===== config.mk =====
export PLATFORM = ihp-sg13g2
export DESIGN_NAME = dq_lane_cal
export DESIGN_NICKNAME = d
export VERILOG_FILES = /design/src/rtl/dq_lane_cal.sv
export SDC_FILE = /design/constraint.sdc
export NUM_CORES = 1
export LEC_CHECK = 0
export ABC_AREA = 0
export CAP_MARGIN = 20
export CORE_MARGIN = 30
export CORE_UTILIZATION = 30
export CTS_CLUSTER_DIAMETER = 150
export CTS_CLUSTER_SIZE = 7
export DETAILED_ROUTE_END_ITERATION = 16
export DONT_BUFFER_PORTS = 1
export GPL_ROUTABILITY_DRIVEN = 0
export HOLD_SLACK_MARGIN = 0.02
export PLACE_DENSITY_LB_ADDON = 0.12
export SETUP_SLACK_MARGIN = 0.05
export SYNTH_ARGS = -nofsm -noshare
export SYNTH_HDL_FRONTEND = slang
export SYNTH_SLANG_ARGS = --single-unit

===== constraint.sdc =====
create_clock -name MCLK90 -period 1.95 [get_ports MCLK90]
set_input_delay 0 -clock MCLK90 [delete_from_list [all_inputs] [get_ports MCLK90]]
set_output_delay 0 -clock MCLK90 [all_outputs]
set_load 0.01 [all_outputs]

===== src/rtl/dq_lane_cal.sv =====
// Per-bit DQ read-capture calibration: sweeps IDELAY taps one DQ bit at a time
// and centers each bit in its first passing window. Optional DQ_CAL_EARLY_EXIT_EN.
module dq_lane_cal #(
  parameter int   WIDTH   = 8,
  parameter int   TAPS    = 64,
  parameter int   SAMPLES = 16,
  parameter int   SETTLE  = 4,
  parameter logic EXP_Q1  = 1'b1,
  parameter logic EXP_Q2  = 1'b0
) (
  input  logic             MCLK90,
  input  logic             ResetN,
  input  logic             Start,
  input  logic [WIDTH-1:0] IserdesQ1,
  input  logic [WIDTH-1:0] IserdesQ2,
  output logic [WIDTH-1:0] DlyInc,
  output logic [WIDTH-1:0] DlyReset,
  output logic             Busy,
  output logic             Done,
  output logic [WIDTH-1:0] Fail
);

  localparam int TW   = (TAPS > 1) ? $clog2(TAPS) : 1;
  localparam int BW   = (WIDTH > 1) ? $clog2(WIDTH) : 1;
  localparam int CMAX = (TAPS > SETTLE) ? ((TAPS > SAMPLES) ? TAPS : SAMPLES)
                                        : ((SETTLE > SAMPLES) ? SETTLE : SAMPLES);
  localparam int CW   = $clog2(CMAX + 1);

  typedef enum logic [3:0] {
    S_IDLE, S_RST, S_SETTLE, S_SAMPLE, S_EVAL, S_STEP,
    S_CRST, S_CSETTLE, S_CINC, S_NEXT, S_DONE
  } state_t;

  state_t           state_q, state_d;
  logic [BW-1:0]    b_q, b_d;
  logic [TW-1:0]    tap_q, tap_d, lo_q, lo_d, hi_q, hi_d;
  logic [CW-1:0]    cnt_q, cnt_d;
  logic             pass_q, pass_d, found_q, found_d, open_q, open_d;
  logic             done_q, done_d;
  logic [WIDTH-1:0] fail_q, fail_d;

  logic [TW:0]      sum, c;
  logic             match;

  // One extra bit so lo+hi near the top of the tap range cannot wrap.
  assign sum   = {1'b0, lo_q} + {1'b0, hi_q};
  assign c     = sum >> 1;
  assign match = (IserdesQ1[b_q] == EXP_Q1) && (IserdesQ2[b_q] == EXP_Q2);

  assign Done = done_q;
  assign Fail = fail_q;

  always_comb begin
    state_d  = state_q;
    b_d      = b_q;
    tap_d    = tap_q;
    lo_d     = lo_q;
    hi_d     = hi_q;
    cnt_d    = cnt_q;
    pass_d   = pass_q;
    found_d  = found_q;
    open_d   = open_q;
    done_d   = done_q;
    fail_d   = fail_q;
    DlyInc   = '0;
    DlyReset = '0;
    Busy     = (state_q != S_IDLE) && (state_q != S_DONE);
    case (state_q)
      S_IDLE: if (Start) begin
        done_d  = 1'b0;
        fail_d  = '0;
        b_d     = '0;
        tap_d   = '0;
        lo_d    = '0;
        hi_d    = '0;
        cnt_d   = '0;
        found_d = 1'b0;
        open_d  = 1'b0;
        state_d = S_RST;
      end
      S_RST: begin
        DlyReset[b_q] = 1'b1;
        cnt_d         = '0;
        state_d       = S_SETTLE;
      end
      S_SETTLE: begin
        if (cnt_q == CW'(SETTLE - 1)) begin
          cnt_d   = '0;
          pass_d  = 1'b1;
          state_d = S_SAMPLE;
        end else cnt_d = cnt_q + 1'b1;
      end
      S_SAMPLE: begin
        pass_d = pass_q & match;
        if (cnt_q == CW'(SAMPLES - 1)) begin
          cnt_d   = '0;
          state_d = S_EVAL;
        end else cnt_d = cnt_q + 1'b1;
      end
      S_EVAL: begin
        state_d = S_STEP;
        // Passes after the first window has closed are deliberately ignored.
        if (pass_q) begin
          if (!found_q) begin
            found_d = 1'b1;
            open_d  = 1'b1;
            lo_d    = tap_q;
            hi_d    = tap_q;
          end else if (open_q) hi_d = tap_q;
        end else if (open_q) begin
          open_d = 1'b0;
`ifdef DQ_CAL_EARLY_EXIT_EN
          state_d = S_CRST;
`endif
        end
      end
      S_STEP: begin
        if (tap_q < TW'(TAPS - 1)) begin
          DlyInc[b_q] = 1'b1;
          tap_d       = tap_q + 1'b1;
          state_d     = S_SETTLE;
        end else state_d = S_CRST;
      end
      S_CRST: begin
        DlyReset[b_q] = 1'b1;
        cnt_d         = '0;
        if (!found_q) begin
          fail_d[b_q] = 1'b1;
          state_d     = S_NEXT;
        end else state_d = S_CINC;
      end
      S_CINC: begin
        if (cnt_q < CW'(c)) begin
          DlyInc[b_q] = 1'b1;
          cnt_d       = cnt_q + 1'b1;
        end else begin
          cnt_d   = '0;
          state_d = S_CSETTLE;
        end
      end
      S_CSETTLE: begin
        if (cnt_q == CW'(SETTLE - 1)) begin
          cnt_d   = '0;
          state_d = S_NEXT;
        end else cnt_d = cnt_q + 1'b1;
      end
      S_NEXT: begin
        if (b_q != BW'(WIDTH - 1)) begin
          b_d     = b_q + 1'b1;
          tap_d   = '0;
          lo_d    = '0;
          hi_d    = '0;
          found_d = 1'b0;
          open_d  = 1'b0;
          state_d = S_RST;
        end else begin
          done_d  = 1'b1;
          state_d = S_DONE;
        end
      end
      S_DONE:  state_d = S_IDLE;
      default: state_d = S_IDLE;
    endcase
  end

  always_ff @(posedge MCLK90 or negedge ResetN) begin
    if (!ResetN) begin
      state_q <= S_IDLE;
      b_q     <= '0;
      tap_q   <= '0;
      lo_q    <= '0;
      hi_q    <= '0;
      cnt_q   <= '0;
      pass_q  <= 1'b0;
      found_q <= 1'b0;
      open_q  <= 1'b0;
      done_q  <= 1'b0;
      fail_q  <= '0;
    end else begin
      state_q <= state_d;
      b_q     <= b_d;
      tap_q   <= tap_d;
      lo_q    <= lo_d;
      hi_q    <= hi_d;
      cnt_q   <= cnt_d;
      pass_q  <= pass_d;
      found_q <= found_d;
      open_q  <= open_d;
      done_q  <= done_d;
      fail_q  <= fail_d;
    end
  end

endmodule

==> impl_results.md, run 1 <==
- CTS tree: built
- Leakage: 719 nW
- Clock Skew: 0.00476 ns
- Syn_nets: 378
- Initial DRC Count: 111
- Via count: 2487
- Fmax achieved: 556 MHz
- Reg2reg setup slack: 0.15 ns
- Tap Cells: 0
- Final WL: 11100 um
- Fin Hold WS: 0.116 ns
- All-Layer GR Usage: 4.08%
- Worst slew pin tran: 0.341 ns
- Skew-Pair Late Insertion Delay: 0.23 ns
- Reg2reg start: hi_q[1]
- Power per cell area: 572 mW/mm^2
- Mean Syn Cell Area: 14.5 um^2
- Clock slew seen by the registers of the worst setup and hold paths: 0.05 ns
- Top cells by area, synth: dfrbpq_1 (41%), a21oi_1 (6.6%), nor2_1 (5.7%), mux2_1 (5.2%), o21ai_1 (5.2%)
- Synth Cell Area: 0.00521 mm^2
- Crit-path max cell delay: 0.22 ns
- Largest area contributor in the netlist: dfrbpq_1
- Die height: 192 um
- Yosys reg bits: 44
- Design Power: 0.00317 W
- Max-fanout violation count: 0
- RSZ-0062 raised after global routing: no
- Final min period: 1.80 ns
- Buf+Inv Stages, Crit Path: 2
- Detailed placement HPWL: 8250 um
- CP max-delay cell: dfrbpq_2
- Largest delay share family, worst path: compound AO/OA/AOI/OAI gates
- Avg WL per Cell: 28.6 um
- Final ANT Viol Nets: 0
- Diodes inserted: 0
- First-pass GRT wire length: 17000 um
- Cell variety after synth: 31
- Worst setup EP type: register
- Seq/Total Area, Yosys: 41.4%
- Final net count: 406
- Critical path data arrival time: 1.91 ns
- Largest net degree at the start of global routing: 45
- Synth Instances: 359
- Synthesis warning total: 1
- Initial antenna violation count: 0
- Hold wc startpoint: Start
- Clk buf depth: 2
- Root buf cell: buf_4
- CTS Buf Count: 9
- Die footprint: 0.0368 mm^2
- Share of cells above drive strength 1: 7.20%
- Detailed Routing Iterations Pass 1: 4
- PortBufs: 0
- Share of Yosys cell area claimed by the top area cell type: 41.4%
- Peak supply drop: 4.28 mV
- Setup WS pre-CTS: 0.181 ns
- Io pins: 45
- Overflow after GRT: 0
- Fin crit share: 92.2%
- DR vias/cell: 6.39
- Slew Viols, Final: 0
- Drc violations: 0
- Syn-to-layout area delta: 6.24%
- Starting Density: 30.9%
- Worst EP required: 2.07 ns
- Vias in the first global route: 2630
- Worst-path cell chain: nand3_1, a221oi_1, o21ai_1, xnor2_1, o21ai_1, a221oi_1, o21ai_1, buf_4, buf_1, a221oi_1, mux2_1
- Die W: 192 um
- Status: finished clean
- Maxcap violations: 0
- WS Path Type: reg2reg
- Setup-failing EPs final: 0
- Site Rows: 34
- Placed cells: 360
- H-tree Lvls: 3
- CP Max Fanout: 6
- Hold/Removal Path Class: in2reg
- Clock sinks: 44
- Final hold violations: 0
- Setup slack after layout: 0.153 ns
- Crit path launch type: register
- Setup crit start: hi_q[1]
- Core area: 0.0168 mm^2
- Worst slew margin relative to its limit: 86.4%
- Setup tns final: 0 ns
- Layout Cells excl Fill: 389
synthesized netlist by cell type:
cell      number
nor2b_1       10
o21ai_1       30
inv_1         25
and3_1         2
nand3_1        7
xor2_1         3
nand4_1        2
dfrbpq_1      44
mux2_1        15
nand3b_1      10
buf_4          5
a21oi_1       38
a22oi_1        5
or2_1          3
buf_2          1
mux4_1         1
nand2_1       33
xnor2_1       11
and4_1         1
nor3_1         5
nand2b_1      14
nor3_2         1
mux2_2         1
a221oi_1       8
buf_1         12
and2_1        15
a21o_1         7
nor4_1         6
a21oi_2        2
nor2_1        41
nand2_2        1
what timing repair did:
item / 4_1_cts / 5_1_grt
hold endpoints to repair: 46 / 0
pin swaps: 1 / 4
resized for setup: 4 / 10
gates cloned: 0 / 0
setup buffers: 1 / 5
hold buffers: 2 / 0
setup endpoints to repair: 8 / 10
path summary, 6_finish.rpt:
| kind | end | depth (start not counted) |
|---|---|---|
| setup / recovery | state_q[2] | 11 |
| hold / removal | open_q | 3 |
| setup reg to reg | state_q[2] | 11 |
| hold reg to reg | open_q | 2 |
| max in group asynchronous | b_q[2] | 4 |
| min in group asynchronous | cnt_q[6] | 2 |
kinds of logic after synthesis:
logic type / count (synthesis) / synth area share, %
AOI/OAI and AO/OA: 90 / 17.4
xor gates and xnor gates: 14 / 3.90
buffers and inverters: 43 / 5.85
DFF: 44 / 41.4
muxes: 17 / 6.34
and+or+nand+nor: 151 / 25.1
power by group:
| group | internal (W) | switching, W |
|---|---|---|
| clock | 0.000176 | 0.000218 |
| combinational | 0.000475 | 0.000650 |
| sequential | 0.00151 | 0.000142 |
layout make-up:
class	instances	area, um^2
clock inverters	4	21.8
repair buffers	35	296
multi-input cells	272	2790
flip-flops and latches	44	2160
inverters	25	136
fillers	1141	11300
clock buffers	9	131
registers in the layout (all words and copies together), names as in the netlist:
register	cells
state_q	4
pass_q	1
open_q	1
Fail	8
lo_q	6
tap_q	6
cnt_q	7
hi_q	6
found_q	1
Done	1
b_q	3
tightest hold or removal path, cell delays in order:
cell,delay (ns)
o21ai_1,0.06
a21oi_1,0.17
a21oi_1,0.09
layout by cell type, fill, tap and decap left out:
cell           count
nor4_1             5
a22oi_1            5
nor2_1            35
or2_1              3
dfrbpq_1          41
nor2b_2            2
mux2_2             1
a21o_1             7
xnor2_1           11
and4_1             1
buf_1             31
nand2b_1          14
nor3_2             1
nand2_2            1
a221oi_1           8
mux2_1            15
buf_4             10
dlygate4sd3_1      2
a21oi_1           38
nand2_1           33
and3_1             2
dfrbpq_2           3
nand4_1            2
and2_1            15
nor2b_1            8
o21ai_1           30
nor3_1             5
mux4_1             1
xor2_1             3
inv_1             29
nand3b_1          10
nor4_2             1
nand3_1            7
nor2_2             6
a21oi_2            2
buf_8              1
through the flow:
stage	area, um^2	utilization (%)
2_1_floorplan	5210	-
4_1_cts	5400	32.1
3_5_place_dp	5180	30.7
3_3_place_gp	5180	30.7
6_report	5530	32.8
5_1_grt	5530	32.8
per-layer routing:
metal	routed length, um	GRT usage, %	up-vias
Metal4	65	0	0
Metal1	-	-	1325
Metal5	0	0	-
Metal2	5460	9.07	1147
Metal3	5610	7.40	15
(Power assumes the default switching activity.)
==> run 2: changes to the inputs <==
--- a/config.mk
+++ b/config.mk
@@ -5,7 +5,7 @@
 export SDC_FILE = /design/constraint.sdc
 export NUM_CORES = 1
 export LEC_CHECK = 0
-export ABC_AREA = 0
+export ABC_AREA = 1
 export CAP_MARGIN = 20
 export CORE_MARGIN = 30
 export CORE_UTILIZATION = 30
@@ -20,3 +20,4 @@
 export SYNTH_ARGS = -nofsm -noshare
 export SYNTH_HDL_FRONTEND = slang
 export SYNTH_SLANG_ARGS = --single-unit
+export TNS_END_PERCENT = 100
==> run 2 against run 1 <==
First-iteration DRC count is 31% lower. Via count is 8.3% lower. Critical endpoint is now hi_q[5]. Largest power group unchanged. Register-to-register slack better by 0.09 ns. Synthesized area is 7.1% lower. Wire length is 9.3% lower. Highest routed layer unchanged. Combinational power is 19% lower. Flip-flop and latch count stayed put. Synthesized cell count is 0.84% higher. Sequential power is 6% lower.
==> impl_results.md, run 2 <==
- Initial antenna violation count: 0 (unchanged)
- Largest net degree at the start of global routing: 45 (unchanged)
- Fin Hold WS: 0.0377 ns (-0.0780 ns)
- Leakage: 678 nW (-5.6%)
- Crit path launch type: register
- Final net count: 402 (-0.99%)
- Setup tns final: 0 ns (unchanged)
- CP Max Fanout: 8 (+2)
- Final WL: 10100 um (-9.3%)
- Clk buf depth: 2 (unchanged)
- Layout Cells excl Fill: 385 (-1.0%)
- Site Rows: 33 (-2.9%)
- Clock slew seen by the registers of the worst setup and hold paths: 0.05 ns (about the same)
- Final hold violations: 0 (unchanged)
- CTS tree: built
- Power per cell area: 561 mW/mm^2 (-1.9%)
- All-Layer GR Usage: 4.03% (-0.052 points)
- Detailed Routing Iterations Pass 1: 4 (unchanged)
- Setup WS pre-CTS: 0.268 ns (+0.0870 ns)
- CTS Buf Count: 9 (unchanged)
- Share of cells above drive strength 1: 10.1% (+2.9 points)
- Fin crit share: 87.4% (-4.8 points)
- Worst EP required: 2.07 ns (about the same)
- Reg2reg start: state_q[0]
- Vias in the first global route: 2447 (-7.0%)
- Most common cell after layout, fill and taps aside: nor2_1
- Placed cells: 361 (+0.28%)
- Max-fanout violation count: 0 (unchanged)
- Fmax achieved: 587 MHz (+5.4%)
- Commonest cells in the netlist: nor2_1 (66), inv_1 (60), nand2_1 (50)
- Final min period: 1.70 ns (-0.0929 ns)
- Cell variety after synth: 27 (-13%)
- WS Path Type: reg2reg
- Clock Skew: 0.00849 ns (+0.00372 ns)
- Syn_nets: 381 (+0.79%)
- Hold path endpoint: pass_q
- Main synth FF type: dfrbpq_1
- RR Endpoint: hi_q[5]
- Wire length on Metal3: 5220 um (-7.0%)
- Design Power: 0.00285 W (-10%)
- Core area: 0.0157 mm^2 (-6.5%)
- Setup slack after layout: 0.246 ns (+0.0929 ns)
- Synthesis warning total: 1 (unchanged)
- Setup-failing EPs final: 0 (unchanged)
- Post-CTS Setup Inserts: 0 (-1)
- Top cells by area, synth: dfrbpq_1 (45%), nor2_1 (9.9%), nand2_1 (7.5%), inv_1 (6.8%), a21oi_1 (5.8%)
- Synth Cell Area: 0.00484 mm^2 (-7.1%)
- Worst slew margin relative to its limit: 80.8% (-5.6 points)
- Clock sinks: 44 (unchanged)
- Wl on Metal2: 4770 um (-13%)
- Final ANT Viol Nets: 0 (unchanged)
- First-pass GRT wire length: 15600 um (-8.4%)
- Detailed placement HPWL: 7840 um (-5.1%)
- Diodes inserted: 0 (unchanged)
- Yosys reg bits: 44 (unchanged)
- Largest area contributor in the netlist: dfrbpq_1
- R2R cell count: 11 (unchanged)
- Share of Yosys cell area claimed by the top area cell type: 44.6% (+3.2 points)
- Maxcap violations: 0 (unchanged)
- Worst slew pin tran: 0.482 ns (+0.141 ns)
- Hold depth: 4 (+1)
- Synth Instances: 362 (+0.84%)
- Die W: 187 um (-2.5%)
- Uppermost layer routed: Metal4
- Via count: 2281 (-8.3%)
- Tap Cells: 0 (unchanged)
- Metal4 routed WL: 104 um (+60%)
- Root buf cell: buf_4
- Die height: 187 um (-2.5%)
- Initial DRC Count: 77 (-31%)
- Status: finished clean
- Skew-Pair Late Insertion Delay: 0.24 ns (about the same)
- Die footprint: 0.0350 mm^2 (-4.9%)
- Commonest cells after routing, fill and taps aside: nor2_1 (66), inv_1 (64), nand2_1 (50), dfrbpq_1 (44), a21oi_1 (31)
- H-tree Lvls: 3 (unchanged)
- Seq/Total Area, Yosys: 44.6% (+3.2 points)
- Hold/Removal Path Class: in2reg
- Most common cell in the synthesized netlist: nor2_1
- Starting Density: 30.7% (-0.21 points)
- Syn-to-layout area delta: 4.92%
- Critical path data arrival time: 1.82 ns (-0.09 ns)
- Largest register FFs: 8 (unchanged)
- Drc violations: 0 (unchanged)
- Overflow after GRT: 0 (unchanged)
- PortBufs: 0 (unchanged)
- Avg WL per Cell: 26.2 um (-8.4%)
- Slew Viols, Final: 0 (unchanged)
- Mean Syn Cell Area: 13.4 um^2 (-7.9%)
- # resized after CTS: 0 (-4)
- Io pins: 45 (unchanged)
- Worst setup EP type: register
- Reg2reg setup slack: 0.25 ns (+0.09 ns)
- Peak supply drop: 6.12 mV (+43%)
- DR vias/cell: 5.92 (-7.3%)
- RSZ-0062 raised after global routing: no
- Hold wc startpoint: IserdesQ2[7]
==> run 2: cell types whose count changed in the layout (fill, tap and decap cells not counted), sizes merged, moves of 9 or more <==
| cell | previous run | this run |
|---|---|---|
| nand3b | 10 | 1 |
| nand3 | 7 | 16 |
| nor2 | 41 | 74 |
| nand2 | 34 | 62 |
| inv | 29 | 68 |
| nand2b | 14 | 3 |
| buf | 42 | 18 |
| o21ai | 30 | 16 |
| and2 | 15 | 4 |
==> run 2: routing by layer <==
layer	vias up	track usage, %
Metal1	1228	-
Metal2	1038	8.73
Metal3	15	7.41
Metal4	0	0.103
Metal5	-	0
==> run 2: worst max-delay path by stage <==
stage          slack [ns]       to  cells after the start        from
2_1_floorplan        0.61  hi_q[2]                     12  state_q[3]
3_3_place_gp         0.25  hi_q[0]                     11  state_q[0]
3_5_place_dp         0.27  hi_q[3]                     11  state_q[0]
4_1_cts              0.23  hi_q[5]                     11  state_q[0]
5_1_grt              0.06  hi_q[2]                     11  state_q[0]
6_report             0.25  hi_q[5]                     11  state_q[0]
==> run 2: power by group <==
group	switching, W	internal [W]
combinational	0.000591	0.000318
clock	0.000214	0.000176
sequential	0.0000976	0.00145
==> run 2: cell families (layout without fill, tap and decap cells) <==
kind of cell	count (synthesis)	after routing	synth area share, %
multiplexers	10	10	3.94
AO/OA/AOI/OAI	57	57	11.1
XOR/XNOR	7	7	2.10
AND/OR/NAND/NOR	177	177	29.9
flip-flops	44	44	44.6
buffers and inverters	67	90	8.37
==> run 2: layout make-up <==
type,instances,area [um^2]
inverters,64,359
multi-input cells,251,2280
clock inverters,4,21.8
flip-flops and latches,44,2160
clock buffers,9,131
repair buffers,13,131
fillers,1075,10700
==> run 2: timing repair <==
action | in CTS | in global routing
endpoints found under the hold margin | 49 | 0
endpoints found under the setup margin | 0 | 0
hold buffers | 4 | 0
==> run 2: worst max-delay path, stage by stage (launching register included) <==
cell and delay, ns:
dfrbpq_1 0.25, nor2_2 0.09, inv_2 0.05, nor2_2 0.07
inv_1 0.05, nor2_1 0.15, inv_2 0.12, o21ai_1 0.17
inv_2 0.06, nand2_2 0.11, o21ai_1 0.27, mux2_1 0.20
==> run 2: stage by stage <==
stage | utilization, % | instance area (um^2)
6_report | 32.2 | 5070
2_1_floorplan | - | 4840
3_5_place_dp | 30.5 | 4800
5_1_grt | 32.2 | 5070
3_3_place_gp | 30.5 | 4800
4_1_cts | 31.9 | 5020
